### config.mk
export PLATFORM = ihp-sg13g2
export DESIGN_NAME = debug_halt_ctrl_flat
export DESIGN_NICKNAME = d
export VERILOG_FILES = /design/src/rtl/debug_halt_ctrl_pkg.sv /design/src/rtl/debug_halt_ctrl_if.sv /design/src/rtl/debug_halt_ctrl_drain_timer.sv /design/src/rtl/debug_halt_ctrl.sv /design/src/flat_wrapper.sv
export SDC_FILE = /design/constraint.sdc
export NUM_CORES = 1
export LEC_CHECK = 0
export ABC_AREA = 1
export BUFFER_PORTS_ARGS = -buffer_cell sg13g2_buf_2
export CORE_ASPECT_RATIO = 0.9
export CORE_UTILIZATION = 30
export CTS_BUF_LIST = sg13g2_buf_4 sg13g2_buf_8 sg13g2_buf_16
export DETAILED_ROUTE_END_ITERATION = 12
export GPL_TIMING_DRIVEN = 0
export PLACE_DENSITY = 0.53
export SYNTH_ARGS = -nofsm -noshare
export SYNTH_HDL_FRONTEND = slang
export SYNTH_SLANG_ARGS = --single-unit
### constraint.sdc
create_clock -name clk_i -period 1 [get_ports clk_i]
set_input_delay 0.2 -clock clk_i [delete_from_list [all_inputs] [get_ports clk_i]]
set_output_delay 0.2 -clock clk_i [all_outputs]
set_load 0.02 [all_outputs]
### src/rtl/debug_halt_ctrl_pkg.sv
// Shared types and cause codes for the hart-side debug halt/resume sequencer.
package debug_halt_ctrl_pkg;

  typedef enum logic [2:0] {
    StRunning,
    StFlush,
    StDrain,
    StHalted,
    StResume,
    StStep
  } dbg_state_e;

  localparam logic [2:0] CAUSE_NONE    = 3'd0;
  localparam logic [2:0] CAUSE_EBREAK  = 3'd1;
  localparam logic [2:0] CAUSE_HALTREQ = 3'd3;
  localparam logic [2:0] CAUSE_STEP    = 3'd4;

  // ebreak outranks haltreq, which outranks a completed step.
  function automatic logic [2:0] halt_cause(input logic ebreak, input logic haltreq);
    if (ebreak) begin
      return CAUSE_EBREAK;
    end else if (haltreq) begin
      return CAUSE_HALTREQ;
    end
    return CAUSE_STEP;
  endfunction

endpackage

### src/rtl/debug_halt_ctrl_if.sv
// Signals between the debug halt sequencer and the DM/pipeline side.
interface debug_halt_ctrl_if #(
  parameter int unsigned XLEN = 32
) ();

  logic            haltreq;
  logic            resumereq;
  logic            ebreak_hit;
  logic            step_en;
  logic            retire_valid;
  logic [XLEN-1:0] halt_pc;
  logic            empty_core;
  logic            dpc_we;
  logic [XLEN-1:0] dpc_wdata;

  logic            debug_on;
  logic            flush_flag;
  logic            halted;
  logic            running;
  logic            resumeack;
  logic            redirect_vld;
  logic [XLEN-1:0] redirect_pc;
  logic [XLEN-1:0] dpc;
  logic [2:0]      dcause;
  logic            halt_err;

  // DM and pipeline side.
  modport master (
    output haltreq, resumereq, ebreak_hit, step_en, retire_valid, halt_pc,
           empty_core, dpc_we, dpc_wdata,
    input  debug_on, flush_flag, halted, running, resumeack, redirect_vld,
           redirect_pc, dpc, dcause, halt_err
  );

  // Sequencer side.
  modport slave (
    input  haltreq, resumereq, ebreak_hit, step_en, retire_valid, halt_pc,
           empty_core, dpc_we, dpc_wdata,
    output debug_on, flush_flag, halted, running, resumeack, redirect_vld,
           redirect_pc, dpc, dcause, halt_err
  );

endinterface

### src/rtl/debug_halt_ctrl_drain_timer.sv
// Saturating drain-cycle counter; expired_o flags the last allowed drain cycle.
module debug_halt_ctrl_drain_timer #(
  parameter int unsigned DRAIN_TIMEOUT = 64
) (
  input  logic clk_i,
  input  logic rst_i,
  input  logic clear_i,
  input  logic en_i,
  output logic expired_o
);

  localparam int unsigned WIDTH = $clog2(DRAIN_TIMEOUT);
  localparam logic [WIDTH-1:0] LastCnt = WIDTH'(DRAIN_TIMEOUT - 1);

  logic [WIDTH-1:0] cnt_q, cnt_d;

  always_comb begin
    cnt_d = cnt_q;
    if (clear_i) begin
      cnt_d = '0;
    end else if (en_i && (cnt_q != LastCnt)) begin
      cnt_d = cnt_q + 1'b1;
    end
  end

  always_ff @(posedge clk_i) begin
    if (rst_i) begin
      cnt_q <= '0;
    end else begin
      cnt_q <= cnt_d;
    end
  end

  assign expired_o = (cnt_q == LastCnt);

endmodule

### src/rtl/debug_halt_ctrl.sv
// Halt/resume sequencer: turns haltreq/ebreak/step into flush + drain, tracks
// halted/running, owns dpc/dcause and issues the resume redirect.
module debug_halt_ctrl
  import debug_halt_ctrl_pkg::*;
#(
  parameter int unsigned XLEN          = 32,
  parameter int unsigned DRAIN_TIMEOUT = 64
) (
  input logic               clk_i,
  input logic               rst_i,
  debug_halt_ctrl_if.slave  bus_io
);

  dbg_state_e      state_q, state_d;
  logic [XLEN-1:0] dpc_q, dpc_d;
  logic [2:0]      dcause_q, dcause_d;
  logic            step_q, step_d;
  logic            halt_err_q, halt_err_d;

  logic debug_on_q, flush_q, halted_q, running_q, resumeack_q, redirect_q;

  logic timer_clear, timer_en, timer_expired;

  debug_halt_ctrl_drain_timer #(
    .DRAIN_TIMEOUT(DRAIN_TIMEOUT)
  ) u_drain_timer (
    .clk_i    (clk_i),
    .rst_i    (rst_i),
    .clear_i  (timer_clear),
    .en_i     (timer_en),
    .expired_o(timer_expired)
  );

  always_comb begin
    state_d     = state_q;
    dpc_d       = dpc_q;
    dcause_d    = dcause_q;
    step_d      = step_q;
    halt_err_d  = halt_err_q;
    timer_clear = 1'b0;
    timer_en    = 1'b0;

    case (state_q)
      StRunning: begin
        if (bus_io.ebreak_hit || bus_io.haltreq) begin
          state_d  = StFlush;
          dpc_d    = bus_io.halt_pc;
          dcause_d = halt_cause(bus_io.ebreak_hit, bus_io.haltreq);
        end
      end
      StFlush: begin
        state_d     = StDrain;
        timer_clear = 1'b1;
      end
      StDrain: begin
        timer_en = 1'b1;
        if (bus_io.empty_core) begin
          state_d = StHalted;
        end else if (timer_expired) begin
          state_d    = StHalted;
          halt_err_d = 1'b1;
        end
      end
      StHalted: begin
        if (bus_io.dpc_we) begin
          dpc_d = bus_io.dpc_wdata;
        end
        // A DM still asserting haltreq keeps the hart parked.
        if (bus_io.resumereq && !bus_io.haltreq) begin
          state_d = StResume;
          step_d  = bus_io.step_en;
        end
      end
      StResume: begin
        state_d = step_q ? StStep : StRunning;
      end
      StStep: begin
        if (bus_io.ebreak_hit || bus_io.haltreq || bus_io.retire_valid) begin
          state_d  = StFlush;
          dpc_d    = bus_io.halt_pc;
          dcause_d = halt_cause(bus_io.ebreak_hit, bus_io.haltreq);
        end
      end
      default: begin
        state_d = StRunning;
      end
    endcase
  end

  // Outputs are decoded from the next state so they line up with state_q.
  always_ff @(posedge clk_i) begin
    if (rst_i) begin
      state_q     <= StRunning;
      dpc_q       <= '0;
      dcause_q    <= CAUSE_NONE;
      step_q      <= 1'b0;
      halt_err_q  <= 1'b0;
      debug_on_q  <= 1'b0;
      flush_q     <= 1'b0;
      halted_q    <= 1'b0;
      running_q   <= 1'b1;
      resumeack_q <= 1'b0;
      redirect_q  <= 1'b0;
    end else begin
      state_q     <= state_d;
      dpc_q       <= dpc_d;
      dcause_q    <= dcause_d;
      step_q      <= step_d;
      halt_err_q  <= halt_err_d;
      debug_on_q  <= (state_d == StFlush) || (state_d == StDrain) || (state_d == StHalted);
      flush_q     <= (state_d == StFlush);
      halted_q    <= (state_d == StHalted);
      running_q   <= (state_d == StRunning) || (state_d == StStep);
      resumeack_q <= (state_d == StResume);
      redirect_q  <= (state_d == StResume);
    end
  end

  assign bus_io.debug_on     = debug_on_q;
  assign bus_io.flush_flag   = flush_q;
  assign bus_io.halted       = halted_q;
  assign bus_io.running      = running_q;
  assign bus_io.resumeack    = resumeack_q;
  assign bus_io.redirect_vld = redirect_q;
  assign bus_io.redirect_pc  = dpc_q;
  assign bus_io.dpc          = dpc_q;
  assign bus_io.dcause       = dcause_q;
  assign bus_io.halt_err     = halt_err_q;

endmodule

### src/flat_wrapper.sv
// flat-port wrapper written by rule: the top's interface ports become plain ports
module debug_halt_ctrl_flat import debug_halt_ctrl_pkg::*;
#(
  parameter int unsigned XLEN          = 32,
  parameter int unsigned DRAIN_TIMEOUT = 64
)
  (clk_i, rst_i, bus_io_haltreq, bus_io_resumereq, bus_io_ebreak_hit, bus_io_step_en, bus_io_retire_valid, bus_io_halt_pc, bus_io_empty_core, bus_io_dpc_we, bus_io_dpc_wdata, bus_io_debug_on, bus_io_flush_flag, bus_io_halted, bus_io_running, bus_io_resumeack, bus_io_redirect_vld, bus_io_redirect_pc, bus_io_dpc, bus_io_dcause, bus_io_halt_err);
  debug_halt_ctrl_if #(.XLEN(XLEN)) bus_io_i ();
  input logic clk_i;
  input logic rst_i;
  input wire logic [$bits(bus_io_i.haltreq)-1:0] bus_io_haltreq;
  input wire logic [$bits(bus_io_i.resumereq)-1:0] bus_io_resumereq;
  input wire logic [$bits(bus_io_i.ebreak_hit)-1:0] bus_io_ebreak_hit;
  input wire logic [$bits(bus_io_i.step_en)-1:0] bus_io_step_en;
  input wire logic [$bits(bus_io_i.retire_valid)-1:0] bus_io_retire_valid;
  input wire logic [$bits(bus_io_i.halt_pc)-1:0] bus_io_halt_pc;
  input wire logic [$bits(bus_io_i.empty_core)-1:0] bus_io_empty_core;
  input wire logic [$bits(bus_io_i.dpc_we)-1:0] bus_io_dpc_we;
  input wire logic [$bits(bus_io_i.dpc_wdata)-1:0] bus_io_dpc_wdata;
  output wire logic [$bits(bus_io_i.debug_on)-1:0] bus_io_debug_on;
  output wire logic [$bits(bus_io_i.flush_flag)-1:0] bus_io_flush_flag;
  output wire logic [$bits(bus_io_i.halted)-1:0] bus_io_halted;
  output wire logic [$bits(bus_io_i.running)-1:0] bus_io_running;
  output wire logic [$bits(bus_io_i.resumeack)-1:0] bus_io_resumeack;
  output wire logic [$bits(bus_io_i.redirect_vld)-1:0] bus_io_redirect_vld;
  output wire logic [$bits(bus_io_i.redirect_pc)-1:0] bus_io_redirect_pc;
  output wire logic [$bits(bus_io_i.dpc)-1:0] bus_io_dpc;
  output wire logic [$bits(bus_io_i.dcause)-1:0] bus_io_dcause;
  output wire logic [$bits(bus_io_i.halt_err)-1:0] bus_io_halt_err;
  assign bus_io_i.haltreq = bus_io_haltreq;
  assign bus_io_i.resumereq = bus_io_resumereq;
  assign bus_io_i.ebreak_hit = bus_io_ebreak_hit;
  assign bus_io_i.step_en = bus_io_step_en;
  assign bus_io_i.retire_valid = bus_io_retire_valid;
  assign bus_io_i.halt_pc = bus_io_halt_pc;
  assign bus_io_i.empty_core = bus_io_empty_core;
  assign bus_io_i.dpc_we = bus_io_dpc_we;
  assign bus_io_i.dpc_wdata = bus_io_dpc_wdata;
  assign bus_io_debug_on = bus_io_i.debug_on;
  assign bus_io_flush_flag = bus_io_i.flush_flag;
  assign bus_io_halted = bus_io_i.halted;
  assign bus_io_running = bus_io_i.running;
  assign bus_io_resumeack = bus_io_i.resumeack;
  assign bus_io_redirect_vld = bus_io_i.redirect_vld;
  assign bus_io_redirect_pc = bus_io_i.redirect_pc;
  assign bus_io_dpc = bus_io_i.dpc;
  assign bus_io_dcause = bus_io_i.dcause;
  assign bus_io_halt_err = bus_io_i.halt_err;
  debug_halt_ctrl #(.XLEN(XLEN), .DRAIN_TIMEOUT(DRAIN_TIMEOUT)) u_core (.clk_i(clk_i), .rst_i(rst_i), .bus_io(bus_io_i));
endmodule
### ihp-sg13g2_excerpts/config.mk
# From ihp-sg13g2/config.mk (excerpt)
# A value set with ?= is a default, which the design's own settings replace.
export DONT_USE_CELLS += \
sg13g2_lgcp_1 \
sg13g2_sighold \
sg13g2_slgcp_1 \
sg13g2_dfrbp_2
export CORE_MARGIN ?= 17.5
export PLACE_DENSITY ?= 0.65
export MIN_ROUTING_LAYER    ?= Metal2
export MAX_ROUTING_LAYER    ?= Metal5
### ihp-sg13g2_excerpts/tech.lef
# From ihp-sg13g2/lef/sg13g2_tech.lef (excerpt)
LAYER Metal1
  TYPE ROUTING ;
  DIRECTION HORIZONTAL ;
  PITCH 0.42 ;
  WIDTH 0.16 ;
END Metal1
LAYER Metal2
  TYPE ROUTING ;
  DIRECTION VERTICAL ;
  PITCH 0.48 ;
  WIDTH 0.20 ;
END Metal2
LAYER Metal3
  TYPE ROUTING ;
  DIRECTION HORIZONTAL ;
  PITCH 0.42 ;
  WIDTH 0.20 ;
END Metal3
LAYER Metal4
  TYPE ROUTING ;
  DIRECTION VERTICAL ;
  PITCH 0.48 ;
  WIDTH 0.20 ;
END Metal4
LAYER Metal5
  TYPE ROUTING ;
  DIRECTION HORIZONTAL ;
  PITCH 0.42 ;
  WIDTH 0.20 ;
END Metal5
# From ihp-sg13g2/lef/sg13g2_stdcell.lef (excerpt)
SITE CoreSite
  CLASS CORE ;
  SIZE 0.48 BY 3.78 ;
END CoreSite
### ihp-sg13g2_excerpts/setRC.tcl
# From ihp-sg13g2/setRC.tcl (excerpt)
# Resistance in kohm and capacitance in pF, per um of wire. Final timing uses extracted values instead.
set_layer_rc -layer Metal2 -resistance 2.53519E-03 -capacitance 1.69121E-04
set_layer_rc -layer Metal3 -resistance 1.54329E-03 -capacitance 1.82832E-04
set_layer_rc -layer Metal4 -resistance 6.31424E-04 -capacitance 1.66454E-04
set_layer_rc -layer Metal5 -resistance 6.84051E-04 -capacitance 8.57431E-05
set_wire_rc -signal -resistance 2.07259E-03 -capacitance 1.73072E-04
set_wire_rc -clock -resistance 2.48603E-03 -capacitance 1.44812E-04
### ihp-sg13g2_excerpts/cells.lib
/* An excerpt, not the whole library; the values are those that the flow read. Cells: for some kinds
   of gate, the type with the most instances after synthesis (run 1). It also covers part of the
   worst setup path after layout (run 1). Delay tables are given for some arcs of that path. The
   other tables are samples, cut to their first index points. Other cells, attributes and tables are
   omitted. */
/* ihp-sg13g2/lib/sg13g2_stdcell_typ_1p20V_25C.lib */
library (sg13g2_stdcell_typ_1p20V_25C) {
  delay_model : table_lookup;
  capacitive_load_unit (1,pf);
  leakage_power_unit : "1pW";
  time_unit : "1ns";
  voltage_unit : "1V";
  nom_temperature : 25;
  nom_voltage : 1.2;
  operating_conditions (sg13g2_stdcell_typ_1p20V_25C) {
    process : 1;
    temperature : 25;
    voltage : 1.2;
  }
  lu_table_template (TIMING_DELAY_7x7ds1) {
    variable_1 : input_net_transition;
    variable_2 : total_output_net_capacitance;
  }
  power_lut_template (passive_POWER_7x1ds1) {
    variable_1 : input_transition_time;
  }
  cell (sg13g2_buf_1) {
    area : 7.2576;
    cell_leakage_power : 110.317;
    pin (X) {
      direction : "output";
      function : "A";
      max_capacitance : 0.3;
    }
    pin (A) {
      direction : "input";
      capacitance : 0.00226339;
      rise_capacitance : 0.00229273;
      fall_capacitance : 0.00223405;
    }
  }
  cell (sg13g2_buf_16) {
    area : 45.36;
    pin (X) {
      direction : "output";
      function : "A";
      max_capacitance : 4.8;
      timing () {
        related_pin : "A";
        timing_sense : positive_unate;
        timing_type : combinational;
        cell_rise (TIMING_DELAY_7x7ds1) {
          index_1 ("0.0186, 0.0966, 0.174, 0.3294, 0.6408, 1.263, 2.5074");
          index_2 ("0.001, 0.3744, 0.624, 1.0368, 1.728, 2.88, 4.8");
          values ( \
            "0.0559696, 0.129942, 0.174003, 0.246122, 0.366899, 0.567565, 0.901839", \
            "0.09361, 0.168776, 0.212744, 0.284899, 0.405533, 0.606663, 0.940961", \
            "0.118026, 0.195208, 0.238981, 0.311206, 0.431669, 0.632459, 0.966917", \
            "0.153532, 0.234971, 0.278392, 0.350112, 0.470125, 0.670778, 1.00496", \
            "0.20233, 0.294003, 0.336776, 0.408536, 0.527923, 0.72739, 1.06152", \
            "0.267844, 0.375442, 0.419163, 0.490642, 0.60992, 0.808407, 1.14129", \
            "0.357741, 0.487835, 0.534002, 0.609052, 0.728364, 0.926306, 1.25873" \
          );
        }
      }
    }
    pin (A) {
      direction : "input";
      capacitance : 0.0170499;
      rise_capacitance : 0.0173358;
      fall_capacitance : 0.016764;
    }
  }
  cell (sg13g2_dfrbpq_1) {
    area : 48.9888;
    cell_leakage_power : 510.516;
    pin (Q) {
      direction : "output";
      function : "IQ";
      max_capacitance : 0.3;
    }
    pin (CLK) {
      direction : "input";
      capacitance : 0.00276968;
      rise_capacitance : 0.00296935;
      fall_capacitance : 0.00253673;
      internal_power () {
        rise_power (passive_POWER_7x1ds1) {
          index_1 ("0.0186, 0.0966, 0.174");
          values ( \
            "0.0110468, 0.0106605, 0.0106869" \
          );
        }
      }
    }
    pin (D) {
      direction : "input";
      capacitance : 0.00141962;
      rise_capacitance : 0.00140953;
      fall_capacitance : 0.00142972;
    }
    pin (RESET_B) {
      direction : "input";
      capacitance : 0.00508666;
      rise_capacitance : 0.00509659;
      fall_capacitance : 0.00507838;
    }
    ff (IQ,IQN) {
      clear : "RESET_B'";
      clocked_on : "CLK";
      next_state : "D";
    }
  }
  cell (sg13g2_dfrbpq_2) {
    area : 50.8032;
    pin (Q) {
      direction : "output";
      function : "IQ";
      max_capacitance : 0.6;
      timing () {
        related_pin : "CLK";
        timing_sense : non_unate;
        timing_type : rising_edge;
        cell_fall (TIMING_DELAY_7x7ds1) {
          index_1 ("0.0186, 0.0966, 0.174, 0.3294, 0.6408, 1.263, 2.5074");
          index_2 ("0.001, 0.0468, 0.078, 0.1296, 0.216, 0.36, 0.6");
          values ( \
            "0.166796, 0.229169, 0.264228, 0.321604, 0.417295, 0.576601, 0.841756", \
            "0.204373, 0.266674, 0.301771, 0.359087, 0.454836, 0.614001, 0.879566", \
            "0.229688, 0.291984, 0.327085, 0.384473, 0.480137, 0.639458, 0.904642", \
            "0.266348, 0.328652, 0.363775, 0.42114, 0.516847, 0.676008, 0.941281", \
            "0.317347, 0.379652, 0.414753, 0.472102, 0.567793, 0.727, 0.992259", \
            "0.386113, 0.448498, 0.483598, 0.540978, 0.636648, 0.795895, 1.06114", \
            "0.47277, 0.535037, 0.570129, 0.627507, 0.723248, 0.882508, 1.14765" \
          );
        }
      }
    }
    pin (CLK) {
      direction : "input";
      capacitance : 0.00277906;
      rise_capacitance : 0.00297907;
      fall_capacitance : 0.00254571;
    }
    pin (D) {
      direction : "input";
      capacitance : 0.00142328;
      rise_capacitance : 0.00141333;
      fall_capacitance : 0.00143324;
    }
    pin (RESET_B) {
      direction : "input";
      capacitance : 0.00513072;
      rise_capacitance : 0.00514108;
      fall_capacitance : 0.00512209;
    }
    ff (IQ,IQN) {
      clear : "RESET_B'";
      clocked_on : "CLK";
      next_state : "D";
    }
  }
  cell (sg13g2_nor2_1) {
    area : 7.2576;
    cell_leakage_power : 82.9235;
    pin (Y) {
      direction : "output";
      function : "!(A+B)";
      max_capacitance : 0.3;
    }
    pin (A) {
      direction : "input";
      capacitance : 0.00304068;
      rise_capacitance : 0.00301218;
      fall_capacitance : 0.00306918;
    }
    pin (B) {
      direction : "input";
      capacitance : 0.00291906;
      rise_capacitance : 0.00299277;
      fall_capacitance : 0.00284534;
    }
  }
  cell (sg13g2_nor2_2) {
    area : 10.8864;
    pin (Y) {
      direction : "output";
      function : "!(A+B)";
      max_capacitance : 0.3;
      timing () {
        related_pin : "B";
        timing_sense : negative_unate;
        timing_type : combinational;
        cell_fall (TIMING_DELAY_7x7ds1) {
          index_1 ("0.0186, 0.0966, 0.174, 0.3294, 0.6408, 1.263, 2.5074");
          index_2 ("0.001, 0.0234, 0.039, 0.0648, 0.108, 0.18, 0.3");
          values ( \
            "0.0197571, 0.0476104, 0.0650549, 0.0937577, 0.141823, 0.221673, 0.354802", \
            "0.0386333, 0.0870498, 0.10944, 0.141944, 0.191559, 0.271936, 0.405015", \
            "0.0485818, 0.112864, 0.141504, 0.180362, 0.23623, 0.320312, 0.454285", \
            "0.060578, 0.150354, 0.188545, 0.239802, 0.308881, 0.40617, 0.549165", \
            "0.0757694, 0.202549, 0.257308, 0.327136, 0.420615, 0.5438, 0.714947", \
            "0.0931214, 0.270547, 0.349765, 0.451501, 0.580804, 0.751288, 0.973879", \
            "0.108972, 0.352664, 0.46555, 0.612956, 0.803258, 1.04346, 1.35258" \
          );
        }
      }
    }
    pin (A) {
      direction : "input";
      capacitance : 0.00580332;
      rise_capacitance : 0.0057576;
      fall_capacitance : 0.00584904;
    }
    pin (B) {
      direction : "input";
      capacitance : 0.00560432;
      rise_capacitance : 0.00575112;
      fall_capacitance : 0.00545751;
    }
  }
}
---- After elaboration in Yosys (flattened, before gate mapping) ----
Index checks and enable logic that the tools add are counted.
cells by class
  $add $sub $neg .......................... 1
  equal/unequal tests ..................... 15
  multiplexer cells ....................... 26
  bitwise gates (word level) .............. 1
  reduce and logical (&&, ||, !) cells .... 17
operators by type and width
  cell                                                    count
  2-to-1 mux 32 bit                                       3
  one-hot mux 32 bit (3 select lines)                     1
  2-to-1 mux 3 bit                                        12
  one-hot mux 3 bit (6 select lines)                      1
  == test 3 x 2 -> 1 bit (second input constant)          4
  == test 3 bit (second input constant)                   4
  2-to-1 mux 1 bit                                        8
  adder 6 x 1 -> 6 bit (second input constant)            1
  == test 3 x 1 -> 1 bit (second input constant)          2
  == test 6 bit (second input constant)                   1
  logical NOT 3 bit                                       2
  inequality test 6 bit (second input constant)           1
  one-hot mux 3 bit (2 select lines)                      1
  AND reduction 3 bit                                     2
  logical OR 1 bit                                        5
  inequality test 2 x 1 -> 1 bit (second input constant)  2
  AND reduction 4 bit                                     1
  nonzero test 3 bit                                      1
  logical AND 1 bit                                       2
  inequality test 2 bit (second input constant)           1
  AND reduction 2 bit                                     1
  nonzero test 2 bit                                      1
  OR reduction 2 bit                                      1
  logical NOT 1 bit                                       1
  NOT 1 bit                                               1
word-level totals
  register bits ........................... 51
  bits of input ports ..................... 73
  output and inout port bits .............. 74
  word-level logic and storage cells ...... 71

---- Depth between registers and ports, before layout ----
Gate-level depths: netlist (run 1).
  depth after elaboration ................. 7
  gate-level depth with buffers ........... 10
  depth with buffers taken out ............ 8

---- By module ----
Synthesis (run 1) repeated with hierarchy kept, for this count alone.
unflattened totals
  cell total of the unflattened synthesis .. 432
  area total of the unflattened synthesis .. 5715.4 sq um
modules (own cells, without submodules)
  module                       times used  cells an instance  area each (sq um)  seq. area each (sq um)
  debug_halt_ctrl              1           388                5067.6             2204.5
  debug_halt_ctrl_drain_timer  1           44                 647.7              293.9

---- Worst setup path after synthesis (run 1) ----
No wires, ideal clock.
  kind .................................... flip-flop to flip-flop
  from .................................... reg u_core.state_q[0]
  to ...................................... reg u_core.dpc_q[0], in the netlist u_core.bus_io.dpc[0]
  library setup time ...................... 0.119 ns
  arrival ................................. 0.929 ns
  data required time ...................... 0.881 ns
  setup slack ............................. -0.047 ns
  cell stages (with the launch flop) ...... 9
  buffers on the path ..................... 2
  clock period less this slack ............ 1.047 ns
  cell sequence ........................... dfrbpq_1 > nand3_1 > nor2_1 > nor2_2 > and2_1 > buf_2 > buf_8 > nor2_1 > nor2_1
on the way
  cells in the longest elaborated chain, start to end .. 3
  elaborated cells between the ends (all ways) .. 9
  classes of those cells .................. 5 x eq/ne; 1 x mux; 3 x reduce/logical
ends and longest elaborated chain
  item                                                                    line                    text
  start: declaration                                                      debug_halt_ctrl.sv:14   dbg_state_e state_q, state_d;
  start signal: assignment                                                debug_halt_ctrl.sv:93   state_q <= StRunning;
  start signal: assignment                                                debug_halt_ctrl.sv:105  state_q <= state_d;
  == test 3 bit, or another cell as far along                             --
  inequality test 2 x 1 -> 1 bit (no line), or another cell as far along  --
  AND reduction 4 bit (no line)                                           --
  end signal: assignment                                                  debug_halt_ctrl.sv:106  dpc_q <= dpc_d;
  end: declaration                                                        debug_halt_ctrl.sv:15   logic [XLEN-1:0] dpc_q, dpc_d;
Parallel ways exist; a longest one is shown, timed or not.
A chain may end at the register's enable or synchronous reset.

---- Worst setup path after layout (run 1) ----
  from .................................... reg u_core.state_q[1]
  to ...................................... reg u_core.dpc_q[13], in the netlist u_core.bus_io.dpc[13]
The elaborated chain is that of the path after synthesis.

---- Cells and area after synthesis (run 1), for the excerpt's cell types ----
instances and area
  cell              count  area of all instances (sq um)
  nor2_1            118    856.4
  dfrbpq_1          51     2498.4
  buf_1             50     362.9
  nor2_2            2      21.8
  other types (17)  207    1787.2
  all cells         428    5526.7

---- Worst setup path after layout (run 1), arc by arc ----
Loads are pin plus wire capacitance. Wire resistance can move a delay away from a plain table lookup.
launch
  kind .................................... flip-flop to flip-flop
  launch clock arrival .................... 0.1774 ns
arcs
  cell      timing arc  edge in and out  input wire delay (ns)  input slew (ns)  fanout  load (pF)  cell delay (ns)  arrival at the output (ns)
  dfrbpq_2  CLK->Q      rise->fall       0.0000                 0.0331           6       0.0386     0.2243           0.4017
  inv_2     A->Y        fall->rise       0.0010                 0.0720           1       0.0056     0.0371           0.4398
  nand3_1   B->Y        rise->fall       0.0000                 0.0284           2       0.0100     0.1110           0.5508
  buf_2     A->X        fall->fall       0.0000                 0.1083           2       0.0093     0.1123           0.6632
  nand2_2   A->Y        fall->rise       0.0001                 0.0298           2       0.0109     0.0382           0.7015
  inv_2     A->Y        rise->fall       0.0001                 0.0431           1       0.0071     0.0310           0.7326
  nand2_2   B->Y        fall->rise       0.0001                 0.0206           6       0.0273     0.0630           0.7956
  and2_1    A->X        rise->rise       0.0005                 0.0684           1       0.0098     0.1140           0.9101
  buf_8     A->X        rise->rise       0.0001                 0.0521           4       0.0631     0.0962           1.0064
  buf_16    A->X        rise->rise       0.0009                 0.0441           3       0.0359     0.0751           1.0824
  buf_16    A->X        rise->rise       0.0005                 0.0237           8       0.0674     0.0710           1.1539
  nor2_2    B->Y        rise->fall       0.0007                 0.0298           1       0.0060     0.0293           1.1839
  nor2_2    B->Y        fall->rise       0.0000                 0.0313           1       0.0044     0.0450           1.2289
end of the path
  arrival ................................. 1.2289 ns
  data required time ...................... 1.0607 ns
  setup slack ............................. -0.1682 ns

==> impl_metrics.py, run 1 <==
metrics = {
    "floorplanning": {
        "dieHeight_um": 164,
        "design.die.area_um2": 29200,
        "fp-row-count": 33,
        "io_pins": 147,
        "die_w_um": 178,
        "core_area_um2": 17800,
        "tapCellCount": 0,
        "start_util": 0.311,
    },
    "run_status": {
        "violations": "negative setup slack",
        "status": "finished, violations left",
    },
    "clock_tree": {
        "cts_root_buf": "buf_8",
        "clkTransAtPathRegs_ps": 30,
        "cts_tree": "built",
        "h-tree-depth": 3,
        "cts_made_buffers": 9,
        "cts_hold_buf": 0,
        "cts_sinks": 51,
        "cts_buffer_depth": 2,
        "clkLatencyLatePin_ps": 180,
    },
    "power": {
        "total_power_mw": 6.60,
        "power_density_nw_per_um2": 775,
        "peakVddDrop_mv": 8.12,
        "seq_power_share": 0.495,
        "leakagePower_nw": 629,
        "p_clk_frac": 0.188,
        "combPwrFrac": 0.317,
        "switching_share": 0.263,
        "p_int_mw": 4.86,
        "switchingPower_mw": 1.74,
    },
    "grt": {
        "grt_pass1_vias": 3394,
        "grt_overflow": 0,
        "grt_usage": 0.0690,
        "grt_max_degree": 9,
        "antenna_found_initial": 0,
        "grt_pass1_wl_um": 22300,
    },
    "timing": {
        "fmax_ghz": 0.856,
        "slew_headroom": 0.923,
        "worstMarginPinSlew_ps": 193,
        "drv_fanout": 0,
        "setup_ws_ps": -168,
        "period_share": 1.17,
        "finClkSkew_ps": 2.95,
        "hold_violations": 0,
        "fin_setup_tns_ps": -4930,
        "fin_crit_ps": 1170,
        "setup_violations": 33,
        "drv_slew": 0,
        "rsz0062_at_grt": "true",
    },
    "finish": {
        "area_delta_synth_final_pct": 54.1,
        "nNetsFinal": 748,
        "final_common_cell": "buf_2",
        "fin_area_um2": 8520,
        "diodes": 0,
        "layout_common_cells": "buf_2, nor2_1, nor2b_1",
        "drive_gt1_frac": 0.373,
    },
    "setup_path": {
        "worst_path_max_delay_cell": "dfrbpq_2",
        "crit_buf_inv": 6,
        "crit_required_ps": 1060,
        "critPathTopFamily": "buffers and inverters",
        "crit_chain": "inv_2 -> nand3_1 -> buf_2 -> nand2_2 -> inv_2 -> nand2_2 -> and2_1 -> buf_8 -> buf_16 -> buf_16 -> nor2_2 -> nor2_2",
        "critPathMaxFanout": 8,
        "worst_ep_arrival_time_ps": 1230,
        "critPathKind": "reg -> reg",
        "cp-end-kind": "flop",
        "slowest_delay_ps": 220,
        "start_kind": "flop",
    },
    "synthesis": {
        "yosysUniqueCellTypes": 21,
        "avgSynthCellArea_um2": 12.9,
        "synthSimpleGateAreaFrac": 0.415,
        "synth-warning-count": 1,
        "seq_area_frac_synth": 0.452,
        "synth.mux.area_fraction": 0,
        "synth_comb_area_leader": "simple AND/OR/NAND/NOR gates",
        "synthCells": 428,
        "synth_compound_area_frac": 0.0279,
        "netlist_area_um2": 5530,
        "ys_seq_elements": 51,
        "synth_xor_area_frac": 0.00525,
    },
    "placement": {
        "postPlaceCellArea_um2": 7380,
        "place_congestion": 0.556,
        "io_buffers": 146,
        "place_hpwl_um": 12100,
    },
    "routing": {
        "totalWireLength_um": 15100,
        "wire_per_inst_um": 22.2,
        "via_per_inst": 4.63,
        "drcViolationCount": 0,
        "dr_total_vias": 3145,
        "drtAntennaViolNets": 0,
        "dr.first_iter.drc_count": 106,
        "dr.pass1.iters": 4,
    },
    "job": {
        "maxCapViolCount": 0,
    },
    "worst_hold_path": {
        "worstHoldPathType": "in -> reg",
    },
}
## worst min-delay path: stages
cell	delay, ps
buf_2	60
inv_1	30
a21oi_1	40
## worst paths after layout
| check | slack, ps | start | cells after the start | endpoint |
|---|---|---|---|---|
| setup / recovery | -170 | u_core.state_q[1] | 12 | u_core.bus_io.dpc[13] |
| hold / removal | 180 | bus_io_step_en | 3 | u_core.step_q |
| setup reg to reg | -170 | u_core.state_q[1] | 12 | u_core.bus_io.dpc[13] |
| hold reg to reg | 290 | u_core.bus_io.dcause[2] | 2 | u_core.bus_io.dcause[2] |
## cell usage after synthesis (all sizes together)
| cell type | count | area share |
|---|---|---|
| nor2 | 120 | 0.16 |
| nor2b | 67 | 0.11 |
| buf | 54 | 0.080 |
| dfrbpq | 51 | 0.45 |
| nand2 | 51 | 0.069 |
| nand3 | 38 | 0.062 |
| inv | 18 | 0.018 |
| a21oi | 12 | 0.020 |
| o21ai | 5 | 0.0082 |
| nand2b | 3 | 0.0049 |
| nor3 | 3 | 0.0049 |
| and2 | 2 | 0.0033 |
| nand4 | 1 | 0.0020 |
| tiehi | 1 | 0.0013 |
| xnor2 | 1 | 0.0026 |
| xor2 | 1 | 0.0026 |
## kinds of logic after synthesis
logic type             Yosys count
AO/OA/AOI/OAI                   17
flip-flops                      51
buffers and inverters           72
AND/OR/NAND/NOR                285
other                            1
XOR/XNOR                         2
## stage by stage
step / std cells / utilization / hold slack (ps) / worst slack (ps)
after global routing: 679 / 0.479 / 190 / -260
after global placement: 624 / 0.407 / 273 / -223
after floorplan: 478 / - / 262 / 2.61
after detailed placement: 645 / 0.415 / 283 / -505
after CTS: 672 / 0.466 / 169 / -164
final: 679 / 0.479 / 184 / -168
## flip-flops by register name, indices dropped and copies added, names as in the netlist
signal,count
u_core.bus_io.dpc,32
u_core.u_drain_timer.cnt_q,6
u_core.bus_io.dcause,3
u_core.state_q,3
u_core.bus_io.debug_on,1
u_core.bus_io.flush_flag,1
u_core.bus_io.halt_err,1
u_core.bus_io.halted,1
u_core.bus_io.resumeack,1
u_core.bus_io.running,1
u_core.step_q,1
## final cells by class
class                   count  area (um^2)
plain buffers              51          602
clock buffers               9          212
clock inverters             6         32.7
fillers                  1128         9260
inverters                  18          109
multi-input cells         304         2670
flip-flops and latches     51         2500
tie cells                  51          370
repair buffers            189         2020
## routing by layer
metal,share of wire,vias up,routed length (um),track usage
Metal1,-,1782,-,-
Metal2,0.50,1343,7520,0.155
Metal3,0.49,20,7430,0.124
Metal4,0.0084,0,126,0
Metal5,0,-,0,0
## power by group through the flow
stage | Sequential, mW | Combinational [mW] | Clock, mW
final | 3.27 | 2.09 | 1.24
after global routing | 3.30 | 2.28 | 1.37
after CTS | 3.27 | 2.03 | 1.29
after detailed placement | 3.28 | 1.66 | 0
after global placement | 3.27 | 1.61 | 0
after floorplan | 3.39 | 0.848 | 0
## timing repair
item	CTS	global route
setup endpoints to repair	40	49
pin swaps	27	14
setup buffers	14	9
gates resized for setup	95	34
(Power assumes the default switching activity.)
==> inputs of run 2 (changes only) <==
PLACE_DENSITY = 0.52   (was 0.53)
SYNTH_HIERARCHICAL = 1   (was unset)
TNS_END_PERCENT = 30   (was unset)
==> run 2 against run 1 <==
Effect of this change: the run still ends with negative setup slack unresolved; register-to-register slack better by 20 ps; area after synthesis grew 3.4%; maximum frequency rose by 2.1%; sequential cell count unchanged; total power grew 8.0%; worst hold slack better by 51 ps; worst setup slack better by 24 ps; utilization fell by 2.8 points; critical path depth is 2 lower; die area grew 2.7%; clock skew shrank 0.81 ps; clock-buffer cell count unchanged; largest cell class unchanged.
==> impl_metrics.py, run 2 <==
metrics = {
    "timing": {
        "holdWs_ps": 235,
        "drv_slew": 0,
        "period_share": 1.14,
        "setup_ws_ps": -144,
        "slew_headroom": 0.897,
        "hold_violations": 0,
        "drv_fanout": 0,
        "finClkSkew_ps": 2.14,
        "rsz0062_at_grt": "true",
        "fin_crit_ps": 1140,
        "fmax_ghz": 0.874,
        "worstMarginPinSlew_ps": 257,
        "setup_violations": 43,
    },
    "placement": {
        "place_congestion": 0.570,
        "dp_cells": 647,
        "place_hpwl_um": 11800,
        "io_buffers": 146,
    },
    "worst_hold_path": {
        "hold_end": "u_core/step_q",
        "min_path_cells": 3,
        "worstHoldPathType": "in -> reg",
        "worstHoldStart": "bus_io_step_en",
    },
    "setup_path": {
        "crit_buf_inv": 4,
        "crit_chain": "inv_2 -> nand3_1 -> nand2_2 -> inv_1 -> nand2_2 -> nand2_2 -> buf_8 -> buf_16 -> nand2b_1 -> nor2b_1",
        "worst_ep_arrival_time_ps": 1190,
        "start_kind": "flop",
        "critPathTopFamily": "simple AND/OR/NAND/NOR gates",
        "critPathMaxFanout": 8,
        "crit_required_ps": 1050,
        "critPathMostFrequentCell": "nand2_2",
        "r2r_cells": 10,
        "worst-r2r-setup-slack_ps": -140,
        "slowest_delay_ps": 210,
        "r2r_end": "u_core/bus_io.dpc[24]",
        "cp-end-kind": "flop",
        "regToRegStartpoint": "u_core/state_q[1]",
        "worst_path_max_delay_cell": "dfrbpq_2",
        "critPathKind": "reg -> reg",
    },
    "grt": {
        "grt_pass1_vias": 3427,
        "antenna_found_initial": 0,
        "grt_pass1_wl_um": 22500,
        "grt_usage": 0.0656,
        "grt_max_degree": 9,
        "grt_overflow": 0,
    },
    "clock_tree": {
        "clkLatencyLatePin_ps": 180,
        "cts_sinks": 51,
        "cts_root_buf": "buf_8",
        "cts_hold_buf": 0,
        "h-tree-depth": 3,
        "cts_made_buffers": 9,
        "cts_tree": "built",
        "cts_buffer_depth": 2,
        "clkTransAtPathRegs_ps": 30,
    },
    "synthesis": {
        "synthTopCellsByCount": "nor2b_1, dfrbpq_1, nand2_1, nand3_1",
        "yosysMostFrequentCell": "nor2b_1",
        "synth-warning-count": 5,
        "synth_top_area_cell": "dfrbpq_1",
        "synth_area_leaders": "dfrbpq_1, nor2b_1, nand3_1",
        "yosysUniqueCellTypes": 23,
        "ys.flop_type": "dfrbpq_1",
        "netlist_area_um2": 5720,
        "synthCells": 432,
        "yosys.area.top_type_share": 0.437,
        "avgSynthCellArea_um2": 13.2,
        "ys_seq_elements": 51,
        "seq_area_frac_synth": 0.437,
    },
    "routing": {
        "dr.pass1.iters": 4,
        "dr_total_vias": 3200,
        "dr.first_iter.drc_count": 69,
        "drtAntennaViolNets": 0,
        "drcViolationCount": 0,
        "via_per_inst": 4.67,
        "totalWireLength_um": 14800,
        "wire_per_inst_um": 21.6,
    },
    "floorplanning": {
        "design.die.area_um2": 30000,
        "die_w_um": 180,
        "core_area_um2": 18600,
        "io_pins": 147,
        "start_util": 0.307,
        "fp-row-count": 34,
        "tapCellCount": 0,
        "dieHeight_um": 166,
    },
    "job": {
        "maxCapViolCount": 0,
    },
    "finish": {
        "final_common_cell": "buf_2",
        "largest_reg_flops": 32,
        "area_delta_synth_final_pct": 47.0,
        "fill_cells": 1212,
        "drive_gt1_frac": 0.333,
        "layout_common_cells": "buf_2, nor2b_1, buf_1",
        "nNetsFinal": 755,
        "diodes": 0,
        "final_cells": 685,
    },
    "power": {
        "power_density_nw_per_um2": 849,
        "peakVddDrop_mv": 17.0,
        "leakagePower_nw": 682,
    },
    "run_status": {
        "status": "finished, violations left",
        "violations": "negative setup slack",
    },
}
==> run 2: worst max path at each step <==
| stage | depth (start not counted) | from | slack, ps | to |
|---|---|---|---|---|
| 6_report | 10 | u_core/state_q[1] | -140 | u_core/bus_io.dpc[24] |
| 5_1_grt | 11 | u_core/state_q[2] | -220 | u_core/bus_io.dpc[31] |
| 4_1_cts | 9 | u_core/state_q[1] | -150 | u_core/bus_io.dpc[25] |
| 3_5_place_dp | 8 | u_core/state_q[1] | -390 | u_core/step_q |
| 3_3_place_gp | 8 | u_core/state_q[2] | -250 | u_core/bus_io.running |
| 2_1_floorplan | 9 | u_core/state_q[1] | 20 | u_core/bus_io.dpc[10] |
==> run 2: cell families after synthesis <==
family	count (synthesis)	synth area share
other	2	0.00254
AND/OR/NAND/NOR	284	0.425
buffers and inverters	75	0.100
flip-flops	51	0.437
XOR/XNOR	3	0.00762
AO/OA/AOI/OAI	17	0.0270
==> run 2: report_power, final <==
group | internal (mW) | switching, mW
Combinational | 1.40 | 1.17
Sequential | 3.19 | 0.139
Clock | 0.679 | 0.550
Total | 5.27 | 1.86
==> run 2: tightest hold or removal path, stage by stage <==
cell and delay [ps]:
buf_2 60, o21ai_1 80, a21oi_1 30
==> run 2: per-stage QoR <==
stage          instance area, um^2  utilization  total power [mW]  setup TNS, ps  setup slack, ps
2_1_floorplan                 6070            -              4.66              0             16.4
3_3_place_gp                  7400        0.397              5.41          -7180             -249
3_5_place_dp                  7540        0.405              5.47         -13700             -387
4_1_cts                       8200        0.440              7.02          -4730             -148
5_1_grt                       8400        0.451              7.51          -8020             -222
6_report                      8400        0.451              7.13          -4170             -144
==> run 2: cell type report <==
cell class | instances | area [um^2] | share of cell area
clock inverter | 5 | 27.2 | 0.00324
tie | 51 | 370 | 0.0441
sequential | 51 | 2510 | 0.299
buffer | 54 | 499 | 0.0594
inverter | 19 | 112 | 0.0134
timing repair buffer | 192 | 1970 | 0.235
clock buffer | 9 | 212 | 0.0253
multi-input combinational | 304 | 2700 | 0.321
==> run 2: per-layer routing <==
layer	track usage	wire length [um]
Metal2	0.150	7680
Metal4	0	107
Metal3	0.116	6990
Metal5	0	0
==> run 2: what timing repair did <==
item	CTS	global route
cloned	0	0
resized for setup	50	32
pin swaps	10	9
setup buffers	22	4
endpoints found under the setup margin	50	51
==> inputs of run 3 (changes only) <==
SKIP_CTS_REPAIR_TIMING = 1   (was unset)
==> run 3 against run 2 <==
Effect of this change: total power decreased by 0.77%; cell area decreased by 0.71%; combinational power decreased by 2%; the run still ends with negative setup slack unresolved.
==> impl_metrics.py, run 3 (synthesized netlist as in run 2, its figures left out) <==
metrics = {
    "setup_path": {
        "worst-r2r-setup-slack_ps": -200,
        "critPathMostFrequentCell": "nand2_2",
        "critPathKind": "reg -> reg",
        "crit_required_ps": 1050,
        "slowest_delay_ps": 210,
        "critPathMaxFanout": 8,
        "r2r_end": "u_core/bus_io.dpc[24]",
        "start_kind": "flop",
        "critPathTopFamily": "simple AND/OR/NAND/NOR gates",
        "r2r_cells": 12,
        "cp-end-kind": "flop",
        "worst_path_max_delay_cell": "dfrbpq_2",
        "regToRegStartpoint": "u_core/state_q[1]",
        "crit_chain": "inv_2 -> nand3_1 -> buf_1 -> nand2_2 -> inv_2 -> nand2_2 -> nand2_2 -> buf_8 -> buf_8 -> buf_16 -> nand2b_1 -> nor2b_1",
        "worst_ep_arrival_time_ps": 1250,
        "crit_buf_inv": 6,
    },
    "finish": {
        "nNetsFinal": 752,
        "fin_area_um2": 8340,
        "fin_util": 0.448,
        "layout_common_cells": "buf_2, nor2b_1, buf_1",
        "drive_gt1_frac": 0.331,
        "fill_cells": 1211,
        "diodes": 0,
        "largest_reg_flops": 32,
        "area_delta_synth_final_pct": 45.9,
        "final_common_cell": "buf_2",
    },
    "timing": {
        "rsz0062_at_grt": "true",
        "slew_headroom": 0.900,
        "fmax_ghz": 0.835,
        "hold_violations": 0,
        "holdWs_ps": 237,
        "fin_crit_ps": 1200,
        "period_share": 1.20,
        "setup_ws_ps": -198,
        "drv_slew": 0,
        "setup_violations": 45,
        "worstMarginPinSlew_ps": 250,
        "finClkSkew_ps": 1.83,
        "drv_fanout": 0,
    },
    "power": {
        "p_clk_frac": 0.174,
        "switching_share": 0.262,
        "leakagePower_nw": 687,
        "seq_power_share": 0.471,
        "power_density_nw_per_um2": 848,
        "p_int_mw": 5.22,
        "switchingPower_mw": 1.85,
        "peakVddDrop_mv": 31.3,
        "total_power_mw": 7.07,
        "combPwrFrac": 0.355,
    },
    "run_status": {
        "status": "finished, violations left",
        "violations": "negative setup slack",
    },
    "clock_tree": {
        "cts_made_buffers": 9,
        "cts_sinks": 51,
        "clkTransAtPathRegs_ps": 30,
        "cts_buffer_depth": 2,
        "cts_tree": "built",
        "h-tree-depth": 3,
        "clkLatencyLatePin_ps": 180,
        "cts_root_buf": "buf_8",
    },
    "grt": {
        "grt.metal3_usage": 0.115,
        "grt_overflow": 0,
        "antenna_found_initial": 0,
        "grt_pass1_vias": 3353,
        "grt_usage": 0.0644,
        "use_metal2": 0.146,
        "use_metal4": 0,
        "busiest_layer": "Metal2",
        "grt_max_degree": 9,
        "grt_pass1_wl_um": 22000,
    },
    "worst_hold_path": {
        "min_path_cells": 4,
        "worstHoldPathType": "in -> reg",
        "hold_end": "u_core/bus_io.dcause[1]",
        "worstHoldStart": "bus_io_ebreak_hit",
    },
    "placement": {
        "postPlaceCellArea_um2": 7540,
        "io_buffers": 146,
        "place_hpwl_um": 11800,
        "pre_cts_ws_ps": -387,
        "place_congestion": 0.570,
    },
    "routing": {
        "drcViolationCount": 0,
        "wire_per_inst_um": 21.5,
        "drtAntennaViolNets": 0,
        "dr_total_vias": 3162,
        "dr.pass1.iters": 4,
        "via_per_inst": 4.64,
        "dr.first_iter.drc_count": 81,
        "totalWireLength_um": 14700,
    },
    "job": {
        "maxCapViolCount": 0,
    },
    "floorplanning": {
        "tapCellCount": 0,
        "dieHeight_um": 166,
        "design.die.area_um2": 30000,
        "fp-row-count": 34,
        "io_pins": 147,
        "die_w_um": 180,
        "start_util": 0.307,
        "core_area_um2": 18600,
    },
}
==> run 3: cell count changes in the layout (fill, tap and decap cells not counted), sizes merged <==
cell	before	now
buf	255	252
==> run 3: power by group through the flow <==
stage / Sequential (mW) / Clock, mW / Combinational, mW
after floorplan: 3.49 / 0 / 1.17
after global placement: 3.36 / 0 / 2.06
after detailed placement: 3.36 / 0 / 2.11
after CTS: 3.34 / 1.28 / 2.12
after global routing: 3.37 / 1.36 / 2.72
final: 3.33 / 1.23 / 2.51
==> run 3: worst register-to-register path: stages (launching register included) <==
cell and delay, ps:
dfrbpq_2 210, inv_2 30, nand3_1 140, buf_1 110, nand2_2 40, inv_2 30, nand2_2 60, nand2_2 70
buf_8 100, buf_8 80, buf_16 70, nand2b_1 40, nor2b_1 100
==> run 3: cell type report <==
type / instances / area (um^2) / area share
Inverter: 19 / 114 / 0.0137
Clock inverter: 5 / 27.2 / 0.00326
Multi-Input combinational cell: 304 / 2690 / 0.323
Sequential cell: 51 / 2510 / 0.301
Tie cell: 51 / 370 / 0.0444
Timing Repair Buffer: 190 / 1930 / 0.231
Buffer: 53 / 483 / 0.0579
Clock buffer: 9 / 212 / 0.0255
==> run 3: how the worst max path moves through the flow <==
stage | from | endpoint | slack (ps) | depth (start not counted)
after floorplan | u_core/state_q[1] | u_core/bus_io.dpc[10] | 20 | 9
after global routing | u_core/state_q[1] | u_core/bus_io.dpc[31] | -260 | 12
final | u_core/state_q[1] | u_core/bus_io.dpc[24] | -200 | 12
after CTS | u_core/state_q[2] | u_core/bus_io.running | -400 | 9
after global placement | u_core/state_q[2] | u_core/bus_io.running | -250 | 8
after detailed placement | u_core/state_q[1] | u_core/step_q | -390 | 8
==> run 3: metal layers <==
metal	wire, um	part of all wire
Metal5	0	0
Metal4	17	0.0012
Metal3	6990	0.48
Metal2	7690	0.52
==> run 3: per-stage QoR <==
step | cells | TNS, ps
global placement | 627 | -7180
finish | 682 | -6140
CTS | 661 | -14060
global route | 682 | -9570
detailed placement | 647 | -13700
floorplan | 481 | 0
